### src/rtl/drum_step_sequencer.sv
// Purpose: step sequencer turning the divided ~48 kHz sample clock into per-voice one-cycle drum triggers from a writable pattern.
// Latency: sample_clk rise -> sample_tick after 3 clkin cycles -> step_strobe/trig/step_idx registered one cycle later.
// Backpressure: none; triggers are fire-and-forget pulses and pattern writes are accepted every cycle. Optional macro: DRUM_SEQ_SWING_EN.
module drum_step_sequencer #(
    parameter int NUM_VOICES = 4,
    parameter int NUM_STEPS  = 16,
    parameter int STEP_W     = $clog2(NUM_STEPS)
) (
    input  logic                          clkin,
    input  logic                          reset,
    input  logic                          sample_clk,
    input  logic                          run,
    input  logic [15:0]                   samples_per_step,
    input  logic                          wr_en,
    input  logic [$clog2(NUM_VOICES)-1:0] wr_voice,
    input  logic [STEP_W-1:0]             wr_step,
    input  logic                          wr_data,
`ifdef DRUM_SEQ_SWING_EN
    input  logic [15:0]                   swing_samples,
`endif
    output logic [NUM_VOICES-1:0]         trig,
    output logic                          step_strobe,
    output logic [STEP_W-1:0]             step_idx,
    output logic                          busy
);

    localparam int VW = $clog2(NUM_VOICES);

    typedef enum logic [1:0] {
        IDLE = 2'd0,
        ARM  = 2'd1,
        RUN  = 2'd2
    } state_t;

    state_t                               state;
    logic [NUM_VOICES-1:0][NUM_STEPS-1:0] pattern;
    logic [16:0]                          counter;

    logic sync1;
    logic sync2;
    logic sync2_d;
    logic sample_tick;

    logic [16:0]           eff_len;
    logic [16:0]           step_len;
    logic [16:0]           last_cnt;
    logic [STEP_W-1:0]     next_step;
    logic [NUM_VOICES-1:0] col_next;
    logic [NUM_VOICES-1:0] col_zero;
`ifdef DRUM_SEQ_SWING_EN
    logic [16:0]           swing_amt;
`endif

    // Bring sample_clk into the clkin domain and turn each rise into a one-cycle registered tick.
    always_ff @(posedge clkin) begin
        if (reset) begin
            sync1       <= 1'b0;
            sync2       <= 1'b0;
            sync2_d     <= 1'b0;
            sample_tick <= 1'b0;
        end else begin
            sync1       <= sample_clk;
            sync2       <= sync1;
            sync2_d     <= sync2;
            sample_tick <= sync2 & ~sync2_d;
        end
    end

    // Length of the current step in ticks; 17 bits because swing can push an even step past 16 bits.
    always_comb begin
        eff_len = (samples_per_step == 16'd0) ? 17'd1 : {1'b0, samples_per_step};
`ifdef DRUM_SEQ_SWING_EN
        // Clamp so an odd step never drops below one tick; the pair total stays 2*eff_len.
        swing_amt = ({1'b0, swing_samples} >= (eff_len - 17'd1)) ? (eff_len - 17'd1)
                                                                  : {1'b0, swing_samples};
        step_len  = step_idx[0] ? (eff_len - swing_amt) : (eff_len + swing_amt);
`else
        step_len  = eff_len;
`endif
        last_cnt  = step_len - 17'd1;
    end

    // Pattern columns for the step about to be entered (read before any same-cycle write lands).
    always_comb begin
        next_step = step_idx + STEP_W'(1);
        col_next  = '0;
        col_zero  = '0;
        for (int v = 0; v < NUM_VOICES; v++) begin
            col_next[v] = pattern[v][next_step];
            col_zero[v] = pattern[v][0];
        end
    end

    // Pattern storage: writable in any state; voice indices with no matching voice are dropped.
    always_ff @(posedge clkin) begin
        if (reset) begin
            pattern <= '0;
        end else if (wr_en) begin
            for (int v = 0; v < NUM_VOICES; v++) begin
                if (wr_voice == VW'(v)) begin
                    pattern[v][wr_step] <= wr_data;
                end
            end
        end
    end

    // Sequencer FSM with registered step index, pulses and busy flag.
    always_ff @(posedge clkin) begin
        if (reset) begin
            state       <= IDLE;
            counter     <= '0;
            step_idx    <= '0;
            trig        <= '0;
            step_strobe <= 1'b0;
            busy        <= 1'b0;
        end else begin
            trig        <= '0;
            step_strobe <= 1'b0;
            case (state)
                IDLE: begin
                    busy     <= 1'b0;
                    step_idx <= '0;
                    counter  <= '0;
                    if (run) begin
                        state <= ARM;
                    end
                end
                ARM: begin
                    if (!run) begin
                        state <= IDLE;
                    end else if (sample_tick) begin
                        // This tick is the entry of step 0.
                        state       <= RUN;
                        busy        <= 1'b1;
                        step_idx    <= '0;
                        counter     <= '0;
                        step_strobe <= 1'b1;
                        trig        <= col_zero;
                    end
                end
                RUN: begin
                    if (!run) begin
                        // Stopping wins over a coincident step entry; restart always begins at step 0.
                        state    <= IDLE;
                        busy     <= 1'b0;
                        step_idx <= '0;
                        counter  <= '0;
                    end else if (sample_tick) begin
                        // >= lets a shrunk step length take effect on the very next tick.
                        if (counter >= last_cnt) begin
                            step_idx    <= next_step;
                            counter     <= '0;
                            step_strobe <= 1'b1;
                            trig        <= col_next;
                        end else begin
                            counter <= counter + 17'd1;
                        end
                    end
                end
                default: begin
                    state <= IDLE;
                    busy  <= 1'b0;
                end
            endcase
        end
    end

endmodule

### config.mk
export PLATFORM = asap7
export DESIGN_NAME = drum_step_sequencer
export DESIGN_NICKNAME = d
export VERILOG_FILES = /design/src/rtl/drum_step_sequencer.sv
export SDC_FILE = /design/constraint.sdc
export NUM_CORES = 1
export LEC_CHECK = 0
export ABC_AREA = 1
export BUFFER_PORTS_ARGS = -buffer_cell BUFx2_ASAP7_75t_R
export CORE_UTILIZATION = 62
export CORNER = WC
export DETAILED_ROUTE_END_ITERATION = 10
export PLACE_DENSITY = 0.83
export SLEW_MARGIN = 20
export SYNTH_ARGS = -nofsm -noshare
export SYNTH_HDL_FRONTEND = slang
export SYNTH_SLANG_ARGS = --single-unit
### constraint.sdc
# times in ps, capacitances in fF
create_clock -name clkin -period 880 [get_ports clkin]
set_clock_uncertainty 10 [all_clocks]
set_input_delay 88 -clock clkin [delete_from_list [all_inputs] [get_ports clkin]]
set_output_delay 88 -clock clkin [all_outputs]
set_load 10 [all_outputs]
Word level (Yosys, flattened, before mapping). Cells that the tools add are included.

Logic and storage cells: 96. Register bits: 97. Output and inout port bits: 10. Input bits: 28.

Magnitude comparators: 4. Bitwise operators: 2. Equal/unequal tests: 12. Multiplexer cells: 48. $add $sub $neg: 3. Reductions and logical operators: 13.

Operator list (number): $mux W17 (5); $bwmux W16 (4); $pmux W17 S3 (1); $mux W4 (10); $add A17 B1 Y17 const B (1); $ge A17 B17 Y1 (1); $sub A16 B1 Y17 const B (1); $bmux W1 S4 (4); $logic_not A16 Y1 (1); $mux W16 (1); $mux W1 (13); $pmux W4 S3 (1); $lt A4 B5 Y1 const B (2); $ne A3 B3 Y1 const B (3); $mux W2 (4); $ne A2 B2 Y1 const B (4); $pmux W4 S2 (1); $reduce_and A2 Y1 (4); $eq A2 B2 Y1 const B (3); $pmux W2 S3 (1); $reduce_and A3 Y1 (2); $reduce_and A5 Y1 (1); $add A4 B1 Y4 const B (1); $demux W1 S4 (1); other kinds (9) (12).

Longest topological paths before layout. Gate-level depths: netlist (run 1).

Depth in word-level cells: 8. Gate-level depth with buffers: 17.

Worst setup path after synthesis (run 1). OpenSTA, ideal clock, no wires.

Kind: in2reg. Start: input samples_per_step[1]. End: register counter[11]. Stages: 17. Slack: 197.0 ps. Arrival time: 643.9 ps. Cell sequence: NOR2x2 NAND2x2 NOR2x2 AOI21x1 NAND2x2 XOR2x2 NAND2x2 INVx2 NOR2x1 NAND2x1 NOR2x1 NAND2x1 OAI21x1 OAI21x1 NAND2x2 BUFx12f NOR2x2.

Cells in the longest elaborated chain, start to end: 8.

RTL lines: start: declaration (line 13) `input logic [15:0] samples_per_step,`; $logic_not A16 Y1 (line 71) `eff_len = (samples_per_step == 16'd0) ? 17'd1 : {1'b0, samples_per_step};`; $mux W16 * (line 71); $sub A16 B1 Y17 * (line 80) `last_cnt = step_len - 17'd1;`; $ge A17 B17 Y1 * (line 150) `if (counter >= last_cnt) begin`; $mux W17 * (line 150); $mux W17 * (line 148) `end else if (sample_tick) begin`; $mux W17 * (line 142) `if (!run) begin`; $pmux W17 S3 * (line 119) `case (state)`; end signal: assignment (line 156) `counter <= counter + 17'd1;`; end: declaration (line 37) `logic [16:0] counter;`.

Every way passes the cells marked *; elsewhere a longest branch is shown, timed or not. The select of a mux whose other input is x is not followed. A chain may end at the register's enable or synchronous reset.

Final worst setup path (run 1).
Start: input samples_per_step[11]. End: register counter[2].

The elaborated chain is that of the path after synthesis.

==> results of run 1 <==
## registers in the layout (all words and copies together), names as in the netlist
register     cells
busy             1
col_zero         4
counter         16
pattern         60
sample_tick      1
state            2
step_idx         4
step_strobe      1
sync1            1
sync2            1
sync2_d          1
trig             4
## per-layer routing
metal	wire length, um	share of wire [%]
M7	0	0
M6	0	0
M3	831	49
M5	32	1.9
M2	651	38
M4	188	11
## final cells by class
type | count | area, um2
fill | 741 | 53.2
clock inverter | 1 | 0.0729
sequential | 96 | 28.0
multi-input combinational | 538 | 57.8
timing repair buffer | 45 | 3.28
clock buffer | 15 | 2.43
tap | 90 | 2.62
inverter | 78 | 3.44
## critical path, delay by kind of cell
family	cells	cell delay [ps]
xor gates and xnor gates	1	66
AOI/OAI and AO/OA	3	172
buffers and inverters	2	51
and+or+nand+nor	11	382
## Yosys cell counts, drive strengths merged
library cell	number	area share [%]
NOR3	2	0.33
AND2	42	3.8
OAI22	3	0.45
OR3	4	0.36
XOR2	21	3.5
INV	78	3.6
AO32	5	0.61
OA221	1	0.24
OA211	70	8.5
OA22	6	0.91
AO21	3	0.27
AO221	8	1.2
BUF	93	7.2
AO31	1	0.24
AOI22	4	0.61
DFFHQN	96	29
AOI21	25	3.0
NOR2	77	8.0
OAI21	37	4.5
AO22	8	1.1
OA21	7	0.74
AND3	15	1.4
NAND3	13	2.2
AOI211	7	1.3
NAND2	176	16
OR4	2	0.21
MAJ	1	0.14
## per-stage QoR
step                cell area, um2  std cells  utilization [%]  hold slack, ps
finish                        97.7        863             64.7            18.5
global route                  97.7        863             64.7            12.4
CTS                           97.6        862             64.7            4.05
detailed placement            95.0        845             63.0            61.5
global placement              95.0        845             63.0            61.7
floorplan                     96.2        805                -            60.2
## cells by family (layout without fill, tap and decap cells)
| group | Yosys count | count (layout) | share of synthesized area, % |
|---|---|---|---|
| buffers and inverters | 171 | 139 | 10.8 |
| AO/OA/AOI/OAI | 185 | 185 | 23.7 |
| XOR/XNOR | 21 | 21 | 3.52 |
| AND/OR/NAND/NOR | 331 | 331 | 32.8 |
| adder cells (fa/ha/maj) | 1 | 1 | 0.136 |
| flip-flops | 96 | 96 | 29.1 |
## power groups by stage
stage / clock network, mW / registers [mW] / logic [mW]
after floorplan: 0 / 0.108 / 0.0246
after global placement: 0 / 0.108 / 0.0287
after detailed placement: 0 / 0.108 / 0.0291
after CTS: 0.0777 / 0.103 / 0.0293
after global routing: 0.0807 / 0.103 / 0.0308
final: 0.0771 / 0.103 / 0.0295
## repair_timing
action / in CTS / in global routing
hold buffers: 1 / 1
endpoints found under the hold margin: 2 / 1
setup buffers: 0 / 0
setup endpoints to repair: 0 / 0
## path summary, 6_finish.rpt
path                               from                  endpoint  slack (ps)  cells after the start
setup / recovery   samples_per_step[11]   counter[2]$_SDFFE_PP0P_         170                     17
hold / removal                    reset          sync2$_SDFF_PP0_          18                      3
setup reg to reg  state[0]$_SDFFE_PP0P_  counter[15]$_SDFFE_PP0P_         215                     14
hold reg to reg        sync1$_SDFF_PP0_          sync2$_SDFF_PP0_          62                      1
==> impl_metrics.yaml, run 1 <==
global_route:
  busiest_layer: "M2"
  wire_length_of_the_first_global_routing_pass_mm: 2.81
  gr-usage-m2_pct: 24.0
  largest_net_degree_at_the_start_of_global_routing: 42
  grt_use_m3_pct: 20.3
  globalRoutem4Util_pct: 3.04
  number_of_global_route_vias_before_repair: 6064
  grtUsageTotal_pct: 10.2
  grt_overflow_total: 0
power_and_ir_drop:
  p_sw_share_pct: 25.3
  leakage_nw: 1160
  power.density_cell_area_nw_per_um2: 2150
  switching_power_uw: 53.0
  totalPowerFinal_uw: 210
  vdd_drop_max_mv: 0.896
  power.clock.fraction_pct: 36.7
  internal-power_uw: 156
  p_comb_share_pct: 14.0
  seqPwrFrac_pct: 49.2
floorplanning:
  initial_core_util_pct: 63.7
  design.die.area_um2: 209
  io_pins: 38
  number_of_core_rows: 45
  fp.coreArea_um2: 151
  die_h_um: 14.5
  dieWidth_um: 14.5
logic_synthesis:
  postSynthCellCount: 805
  post_synth_design_cell_area_um2: 96.2
  synth_fp_nets: 833
  synth-seq-cells: 96
  post_synth.cell_area_avg_um2: 0.120
  yosysSeqAreaShare_pct: 29.1
  synth.yosys.warnings: 1
  yosys.cell_types.count: 32
clock_network:
  clk-insertion-delay-late_ps: 100
  cts_tree: "done"
  htree_num_levels: 3
  clk_pin_slew_worst_paths_ps: 40
  total_number_of_clock_tree_sinks: 96
  cts.root.buffer_cell: "BUFx4_ASAP7_75t_R"
  cts-root-to-sink-buffers: 2
  cts.repair.resized: 0
  cts-buffers-inserted: 9
layout:
  areaGrowthSynthToFinish_pct: 1.52
  antennaDiodeCount: 0
  most-common-layout-cells: "168 x NAND2x1_ASAP7_75t_R, 96 x DFFHQNx1_ASAP7_75t_R, 76 x INVx1_ASAP7_75t_R, 70 x OA211x2_ASAP7_75t_R, 60 x NOR2x1_ASAP7_75t_R"
  commonest_non_fill_non_tap_cell_in_the_layout: "NAND2x1_ASAP7_75t_R"
  drive_gt1_share_pct: 30.5
  nNetsFinal: 796
detailed_routing:
  number_of_design_rule_violations_left_after_detail_routing: 0
  drt_iter0_markers: 149
  route.antenna.remaining_nets: 0
  finalWirelength_mm: 1.70
  avgRoutedWirePerCell_um: 1.97
  detailroute.via_count: 6330
  detailed_routing_iterations_pass_1: 4
  vias_per_inst: 7.33
sta:
  finalHoldViolations: 0
  final_total_negative_setup_slack_ps: 0
  final.setup.worst_slack_ps: 170
  total_of_endpoints_with_negative_setup_slack_in_the_final_report: 0
  slew_viol_final: 0
  rsz0062_at_grt: "false"
  post-route-period-util_pct: 80.6
  slew_headroom_pct: 31.4
  fin_crit_ps: 710
  timing_worst_slew_pin_value_ps: 219
  fmax_ghz: 1.41
outcome:
  result_of_the_run: "finished clean"
critical_path:
  critical_path.startpoint_type: "primary input"
  path_class: "primary input to flip-flop"
  timing.critical_path.required_ps: 941
  cp_max_fo: 15
  timing.critical_path.arrival_ps: 771
  biggest_cell_delay_along_the_critical_path_ps: 109
  crit_path_cell_trace: "BUFx2 > NOR2x1 > NAND2x2 > NOR2x2 > AOI21x1 > NAND2x2 > XOR2x2 > NAND2x2 > INVx2 > NOR2x1 > NAND2x1 > NOR2x1 > NAND2x1 > OAI21x1 > OAI21x1 > NAND2x2 > NOR2x1"
  worstSetupEndpointType: "flip-flop"
  slowest_stage: "NAND2x2_ASAP7_75t_R"
run:
  timing.max_cap.violations: 0
worst_hold_path:
  min-delay-path-class: "primary input to flip-flop"
place:
  io_buffer_count: 37
  finalWeightedCongestion: 0.593
  detailedPlace.worstSlack_ps: 74.8
  placed_wire_length_estimate_mm: 1.29
No activity file was read; power rests on OpenSTA's default activity.
==> run 2, diff against run 1 <==
--- a/config.mk
+++ b/config.mk
@@ -7,10 +7,10 @@
 export LEC_CHECK = 0
 export ABC_AREA = 1
 export BUFFER_PORTS_ARGS = -buffer_cell BUFx2_ASAP7_75t_R
-export CORE_UTILIZATION = 62
+export CORE_UTILIZATION = 56
 export CORNER = WC
 export DETAILED_ROUTE_END_ITERATION = 10
-export PLACE_DENSITY = 0.83
+export PLACE_DENSITY = 0.79
 export SLEW_MARGIN = 20
 export SYNTH_ARGS = -nofsm -noshare
 export SYNTH_HDL_FRONTEND = slang
==> constraint.sdc (replaced) <==
# times in ps, capacitances in fF
create_clock -name clkin -period 650 [get_ports clkin]
set_clock_uncertainty 10 [all_clocks]
set_input_delay 65 -clock clkin [delete_from_list [all_inputs] [get_ports clkin]]
set_output_delay 65 -clock clkin [all_outputs]
set_load 10 [all_outputs]
==> run 2 against run 1 <==
Compared with the run above: die area is 9.2% higher; worst hold slack got worse by 8.5 ps; routed wire length is 2.0% higher; count of clock-buffer cells in the layout down 2; setup slack got worse by 120 ps; global-route usage down 0.71 points; power grew 26%; cell area up 1.4%.
==> impl_metrics.yaml, run 2 (synthesis gave the netlist of run 1 again) <==
layout:
  largest_register_ffs: 60
  antennaDiodeCount: 0
  top_flop_regs: "pattern: 60 flops, counter: 16 flops"
  number_of_standard_cells_in_the_final_layout_excluding_fillers: 893
  commonest_non_fill_non_tap_cell_in_the_layout: "NAND2x1_ASAP7_75t_R"
  nNetsFinal: 820
  finalInstanceArea_um2: 99.1
  largest-register: "pattern"
  drive_gt1_share_pct: 32.6
  most-common-layout-cells: "168 x NAND2x1_ASAP7_75t_R, 96 x DFFHQNx1_ASAP7_75t_R, 76 x INVx1_ASAP7_75t_R, 70 x OA211x2_ASAP7_75t_R, 66 x BUFx2_ASAP7_75t_R"
  areaGrowthSynthToFinish_pct: 2.99
power_and_ir_drop:
  p_comb_share_pct: 15.7
  power.density_cell_area_nw_per_um2: 2670
  leakage_nw: 1180
  seqPwrFrac_pct: 52.9
  p_sw_share_pct: 27.2
  power.clock.fraction_pct: 31.5
  totalPowerFinal_uw: 264
  vdd_drop_max_mv: 1.16
  switching_power_uw: 71.9
  internal-power_uw: 191
detailed_routing:
  finalWirelength_mm: 1.74
  detailed_routing_iterations_pass_1: 3
  avgRoutedWirePerCell_um: 1.95
  detailroute.via_count: 6369
  vias_per_inst: 7.13
  route.antenna.remaining_nets: 0
  wl_m4_um: 112
  m2Wirelength_um: 667
  drt_iter0_markers: 176
  m3_wl_post_dr_um: 915
  number_of_design_rule_violations_left_after_detail_routing: 0
sta:
  slew_headroom_pct: 32.6
  fin_crit_ps: 599
  finalHoldViolations: 0
  fmax_ghz: 1.67
  post-route-period-util_pct: 92.2
  timing_worst_slew_pin_value_ps: 216
  final.setup.worst_slack_ps: 50.8
  total_of_endpoints_with_negative_setup_slack_in_the_final_report: 0
  rsz0062_at_grt: "false"
  slew_viol_final: 0
clock_network:
  cts.root.buffer_cell: "BUFx4_ASAP7_75t_R"
  clk_pin_slew_worst_paths_ps: 42
  cts.repair.resized: 0
  clk-insertion-delay-late_ps: 96
  postCtsHoldBufs: 3
  htree_num_levels: 3
  postCtsSetupRepairBufs: 0
  cts_tree: "done"
  cts-root-to-sink-buffers: 2
  total_number_of_clock_tree_sinks: 96
  cts-buffers-inserted: 9
global_route:
  grt_overflow_total: 0
  grt_use_m3_pct: 20.8
  gr-usage-m2_pct: 20.8
  wire_length_of_the_first_global_routing_pass_mm: 2.85
  number_of_global_route_vias_before_repair: 6159
  globalRoutem4Util_pct: 1.39
  largest_net_degree_at_the_start_of_global_routing: 49
  grtUsageTotal_pct: 9.48
  busiest_layer: "M2"
floorplanning:
  design.die.area_um2: 228
  dieWidth_um: 15.1
  initial_core_util_pct: 56.8
  io_pins: 38
  number_of_core_rows: 48
  die_h_um: 15.1
  fp.coreArea_um2: 169
run:
  timing.max_cap.violations: 0
place:
  detailedPlace.worstSlack_ps: -7.33
  finalWeightedCongestion: 0.616
  placed_wire_length_estimate_mm: 1.32
  place_inst: 874
  io_buffer_count: 37
  placed_area_um2: 97.0
critical_path:
  slowest_stage: "DFFHQNx1_ASAP7_75t_R"
  critical_path.startpoint_type: "flip-flop"
  timing.critical_path.arrival_ps: 665
  crit_path_cell_trace: "INVx1 > AND3x1 > NAND3x1 > NOR2x1 > AND3x1 > NAND2x1 > NOR3x1 > NAND2x1 > NOR2x1 > NAND2x1 > NOR2x1 > XOR2x2 > NOR2x1"
  crit_startpoint: "counter[2]$_SDFFE_PP0P_"
  path_class: "flip-flop to flip-flop"
  biggest_cell_delay_along_the_critical_path_ps: 102
  cp_max_fo: 4
  timing.critical_path.required_ps: 715
  worst-path-buf-inv: 1
  critical_path.top_delay_family: "simple AND/OR/NAND/NOR gates"
  timing.rr.start: "counter[2]$_SDFFE_PP0P_"
  critical_path.most_common_cell: "NOR2x1_ASAP7_75t_R"
  worstSetupEndpointType: "flip-flop"
worst_hold_path:
  min-delay-path-class: "primary input to flip-flop"
  timing.hold.worst.start: "run"
outcome:
  result_of_the_run: "finished clean"
[run 2: cell count changes in the layout (fill, tap and decap cells not counted), moves of 2 or more]
| cell | before | now |
|---|---|---|
| BUFx2_ASAP7_75t_R | 45 | 66 |
| BUFx24_ASAP7_75t_R | 2 | 0 |
| BUFx3_ASAP7_75t_R | 0 | 2 |
| BUFx4f_ASAP7_75t_R | 2 | 0 |
[run 2: through the flow]
step / TNS, ps / util [%] / hold slack [ps]
6_report: 0 / 58.5 / 10.0
2_1_floorplan: 0 / - / 47.8
3_5_place_dp: -30.0 / 57.3 / 62.9
3_3_place_gp: 0 / 57.3 / 61.5
4_1_cts: 0 / 58.5 / 6.96
5_1_grt: 0 / 58.5 / 3.09
[run 2: tightest hold or removal path: stages]
cell and delay, ps:
BUFx2_ASAP7_75t_R 31, NAND2x1_ASAP7_75t_R 26, AOI211x1_ASAP7_75t_R 18
[run 2: layout make-up]
type / instances / area (um2)
Fill cell: 852 / 70.3
Multi-Input combinational cell: 538 / 57.8
Sequential cell: 96 / 28.0
Timing Repair Buffer: 69 / 5.18
Inverter: 78 / 3.44
Tap cell: 96 / 2.80
Clock buffer: 13 / 1.60
Clock inverter: 3 / 0.248
[run 2: power by group through the flow]
| stage | clock network (mW) | registers, mW | logic, mW |
|---|---|---|---|
| global placement | 0 | 0.146 | 0.0402 |
| finish | 0.0832 | 0.140 | 0.0414 |
| CTS | 0.0841 | 0.140 | 0.0412 |
| detailed placement | 0 | 0.146 | 0.0408 |
| global route | 0.0880 | 0.140 | 0.0432 |
| floorplan | 0 | 0.146 | 0.0329 |
[run 2: path summary, 6_finish.rpt]
| kind | to | slack, ps | depth (start not counted) |
|---|---|---|---|
| worst min-delay path | step_strobe$_SDFF_PP0_ | 10 | 3 |
| worst min register to register | sync2$_SDFF_PP0_ | 63 | 1 |
| worst max-delay path | counter[15]$_SDFFE_PP0P_ | 51 | 13 |
| worst max register to register | counter[15]$_SDFFE_PP0P_ | 51 | 13 |
[run 2: layer usage]
metal / share of wire [%] / vias up
M1: - / 2570
M4: 6.4 / 52
M3: 53 / 290
M2: 38 / 3453
M6: 0.058 / 2
M5: 2.3 / 2
M7: 0 / -
==> run 3, diff against run 2 <==
--- a/config.mk
+++ b/config.mk
@@ -7,10 +7,10 @@
 export LEC_CHECK = 0
 export ABC_AREA = 1
 export BUFFER_PORTS_ARGS = -buffer_cell BUFx2_ASAP7_75t_R
-export CORE_UTILIZATION = 56
+export CORE_UTILIZATION = 45
 export CORNER = WC
 export DETAILED_ROUTE_END_ITERATION = 10
-export PLACE_DENSITY = 0.79
+export PLACE_DENSITY = 0.66
 export SLEW_MARGIN = 20
 export SYNTH_ARGS = -nofsm -noshare
 export SYNTH_HDL_FRONTEND = slang
==> run 3 against run 2 <==
Compared with the run above: global-route usage shrank 1.4 points; sequential share of layout area shrank 0.48 points; worst hold slack lost 2.4 ps; combinational power grew 3%; first-iteration DRC count shrank 40%; largest power group unchanged.
==> impl_metrics.yaml, run 3 (synthesis gave the netlist of run 1 again) <==
worst_hold_path:
  min-delay-path-class: "primary input to flip-flop"
  timing.hold.worst.start: "run"
  min_path_cells: 3
layout:
  antennaDiodeCount: 0
  areaGrowthSynthToFinish_pct: 4.77
  largest_register_ffs: 60
  nNetsFinal: 829
  largest-register: "pattern"
  fill_cells: 1051
  drive_gt1_share_pct: 33.4
  top_flop_regs: "pattern: 60 flops, counter: 16 flops"
  commonest_non_fill_non_tap_cell_in_the_layout: "NAND2x1_ASAP7_75t_R"
  final_core_util_pct: 48.3
  most-common-layout-cells: "168 x NAND2x1_ASAP7_75t_R, 96 x DFFHQNx1_ASAP7_75t_R, 76 x INVx1_ASAP7_75t_R, 73 x BUFx2_ASAP7_75t_R, 70 x OA211x2_ASAP7_75t_R"
critical_path:
  timing.critical_path.arrival_ps: 655
  timing.critical_path.required_ps: 718
  reg2regPathDepth: 13
  crit_startpoint: "counter[2]$_SDFFE_PP0P_"
  timing.rr.start: "counter[2]$_SDFFE_PP0P_"
  path_class: "flip-flop to flip-flop"
  worstSetupEndpointType: "flip-flop"
  critical_path.startpoint_type: "flip-flop"
  cp_max_fo: 4
power_and_ir_drop:
  p_comb_share_pct: 15.0
  vdd_drop_max_mv: 1.64
  p_sw_share_pct: 26.5
  power.clock.fraction_pct: 35.9
  internal-power_uw: 207
  leakage_nw: 1210
  totalPowerFinal_uw: 284
  switching_power_uw: 75.1
  seqPwrFrac_pct: 49.2
  power.density_cell_area_nw_per_um2: 2810
clock_network:
  total_number_of_clock_tree_sinks: 96
  cts-buffers-inserted: 9
  cts-root-to-sink-buffers: 2
  postCtsSetupRepairBufs: 0
  clk_pin_slew_worst_paths_ps: 46
  clk-insertion-delay-late_ps: 97
  postCtsHoldBufs: 3
  cts.root.buffer_cell: "BUFx4_ASAP7_75t_R"
  htree_num_levels: 3
  cts_tree: "done"
  cts.repair.resized: 0
sta:
  total_of_endpoints_with_negative_setup_slack_in_the_final_report: 0
  fin_crit_ps: 588
  fin_worst_hold_slack_ps: 7.66
  final_total_negative_setup_slack_ps: 0
  slew_viol_final: 0
  post-route-period-util_pct: 90.5
  rsz0062_at_grt: "false"
  finalHoldViolations: 0
  timing_worst_slew_pin_value_ps: 218
  fmax_ghz: 1.70
  slew_headroom_pct: 31.9
detailed_routing:
  drt_iter0_markers: 106
  number_of_design_rule_violations_left_after_detail_routing: 0
  finalWirelength_mm: 1.83
  detailroute.via_count: 6382
  avgRoutedWirePerCell_um: 2.00
  route.antenna.remaining_nets: 0
  detailed_routing_iterations_pass_1: 4
  vias_per_inst: 7.00
outcome:
  result_of_the_run: "finished clean"
floorplanning:
  fp.coreArea_um2: 209
  dieWidth_um: 16.6
  io_pins: 38
  design.die.area_um2: 276
  number_of_core_rows: 53
  initial_core_util_pct: 46.1
  die_h_um: 16.6
run:
  timing.max_cap.violations: 0
global_route:
  grt_overflow_total: 0
  wire_length_of_the_first_global_routing_pass_mm: 2.94
  number_of_global_route_vias_before_repair: 6090
  largest_net_degree_at_the_start_of_global_routing: 53
  grtUsageTotal_pct: 8.08
place:
  finalWeightedCongestion: 0.594
  placed_wire_length_estimate_mm: 1.36
  io_buffer_count: 37
-- run 3: power groups by stage --
stage / sequential, mW / clock [mW] / combinational [mW]
4_1_cts: 0.139 / 0.103 / 0.0420
2_1_floorplan: 0.146 / 0 / 0.0329
3_5_place_dp: 0.146 / 0 / 0.0416
3_3_place_gp: 0.146 / 0 / 0.0411
6_report: 0.139 / 0.102 / 0.0425
5_1_grt: 0.140 / 0.107 / 0.0444
-- run 3: area by class of cell --
type	instances	area (um2)	share of cell area (%)
Multi-Input combinational cell	538	57.8	57.4
Timing Repair Buffer	78	6.05	6.00
Clock inverter	3	0.292	0.289
Tap cell	106	3.09	3.07
Inverter	78	3.44	3.41
Clock buffer	13	2.11	2.10
Sequential cell	96	28.0	27.8
-- run 3: final timing paths --
path	endpoint	slack, ps
setup reg to reg	counter[15]$_SDFFE_PP0P_	62
setup / recovery	counter[15]$_SDFFE_PP0P_	62
hold / removal	step_strobe$_SDFF_PP0_	8
hold reg to reg	sync2$_SDFF_PP0_	62
-- run 3: through the flow --
| stage | area, um2 | std cells | worst slack [ps] |
|---|---|---|---|
| floorplan | 96.2 | 805 | 0.872 |
| global placement | 97.8 | 891 | -1.06 |
| detailed placement | 97.8 | 891 | -13.7 |
| CTS | 100 | 910 | 57.4 |
| global route | 101 | 912 | 30.5 |
| finish | 101 | 912 | 62.0 |
-- run 3: metal layers --
layer / global-route usage [%] / routed length, um / vias up
M1: - / - / 2588
M2: 17.8 / 706 / 3499
M3: 17.6 / 971 / 259
M4: 1.44 / 108 / 36
M5: 2.13 / 40 / 0
M6: 0 / 0 / 0
M7: 0 / 0 / -
-- run 3: critical path, cell delays in order (launching register included) --
cell and delay, ps:
DFFHQNx1_ASAP7_75t_R 101, INVx1_ASAP7_75t_R 41, AND3x1_ASAP7_75t_R 43, NAND3x1_ASAP7_75t_R 37, NOR2x1_ASAP7_75t_R 31, AND3x1_ASAP7_75t_R 39, NAND2x1_ASAP7_75t_R 36, NOR3x1_ASAP7_75t_R 45
NAND2x1_ASAP7_75t_R 38, NOR2x1_ASAP7_75t_R 31, NAND2x1_ASAP7_75t_R 32, NOR2x1_ASAP7_75t_R 22, XOR2x2_ASAP7_75t_R 45, NOR2x1_ASAP7_75t_R 15
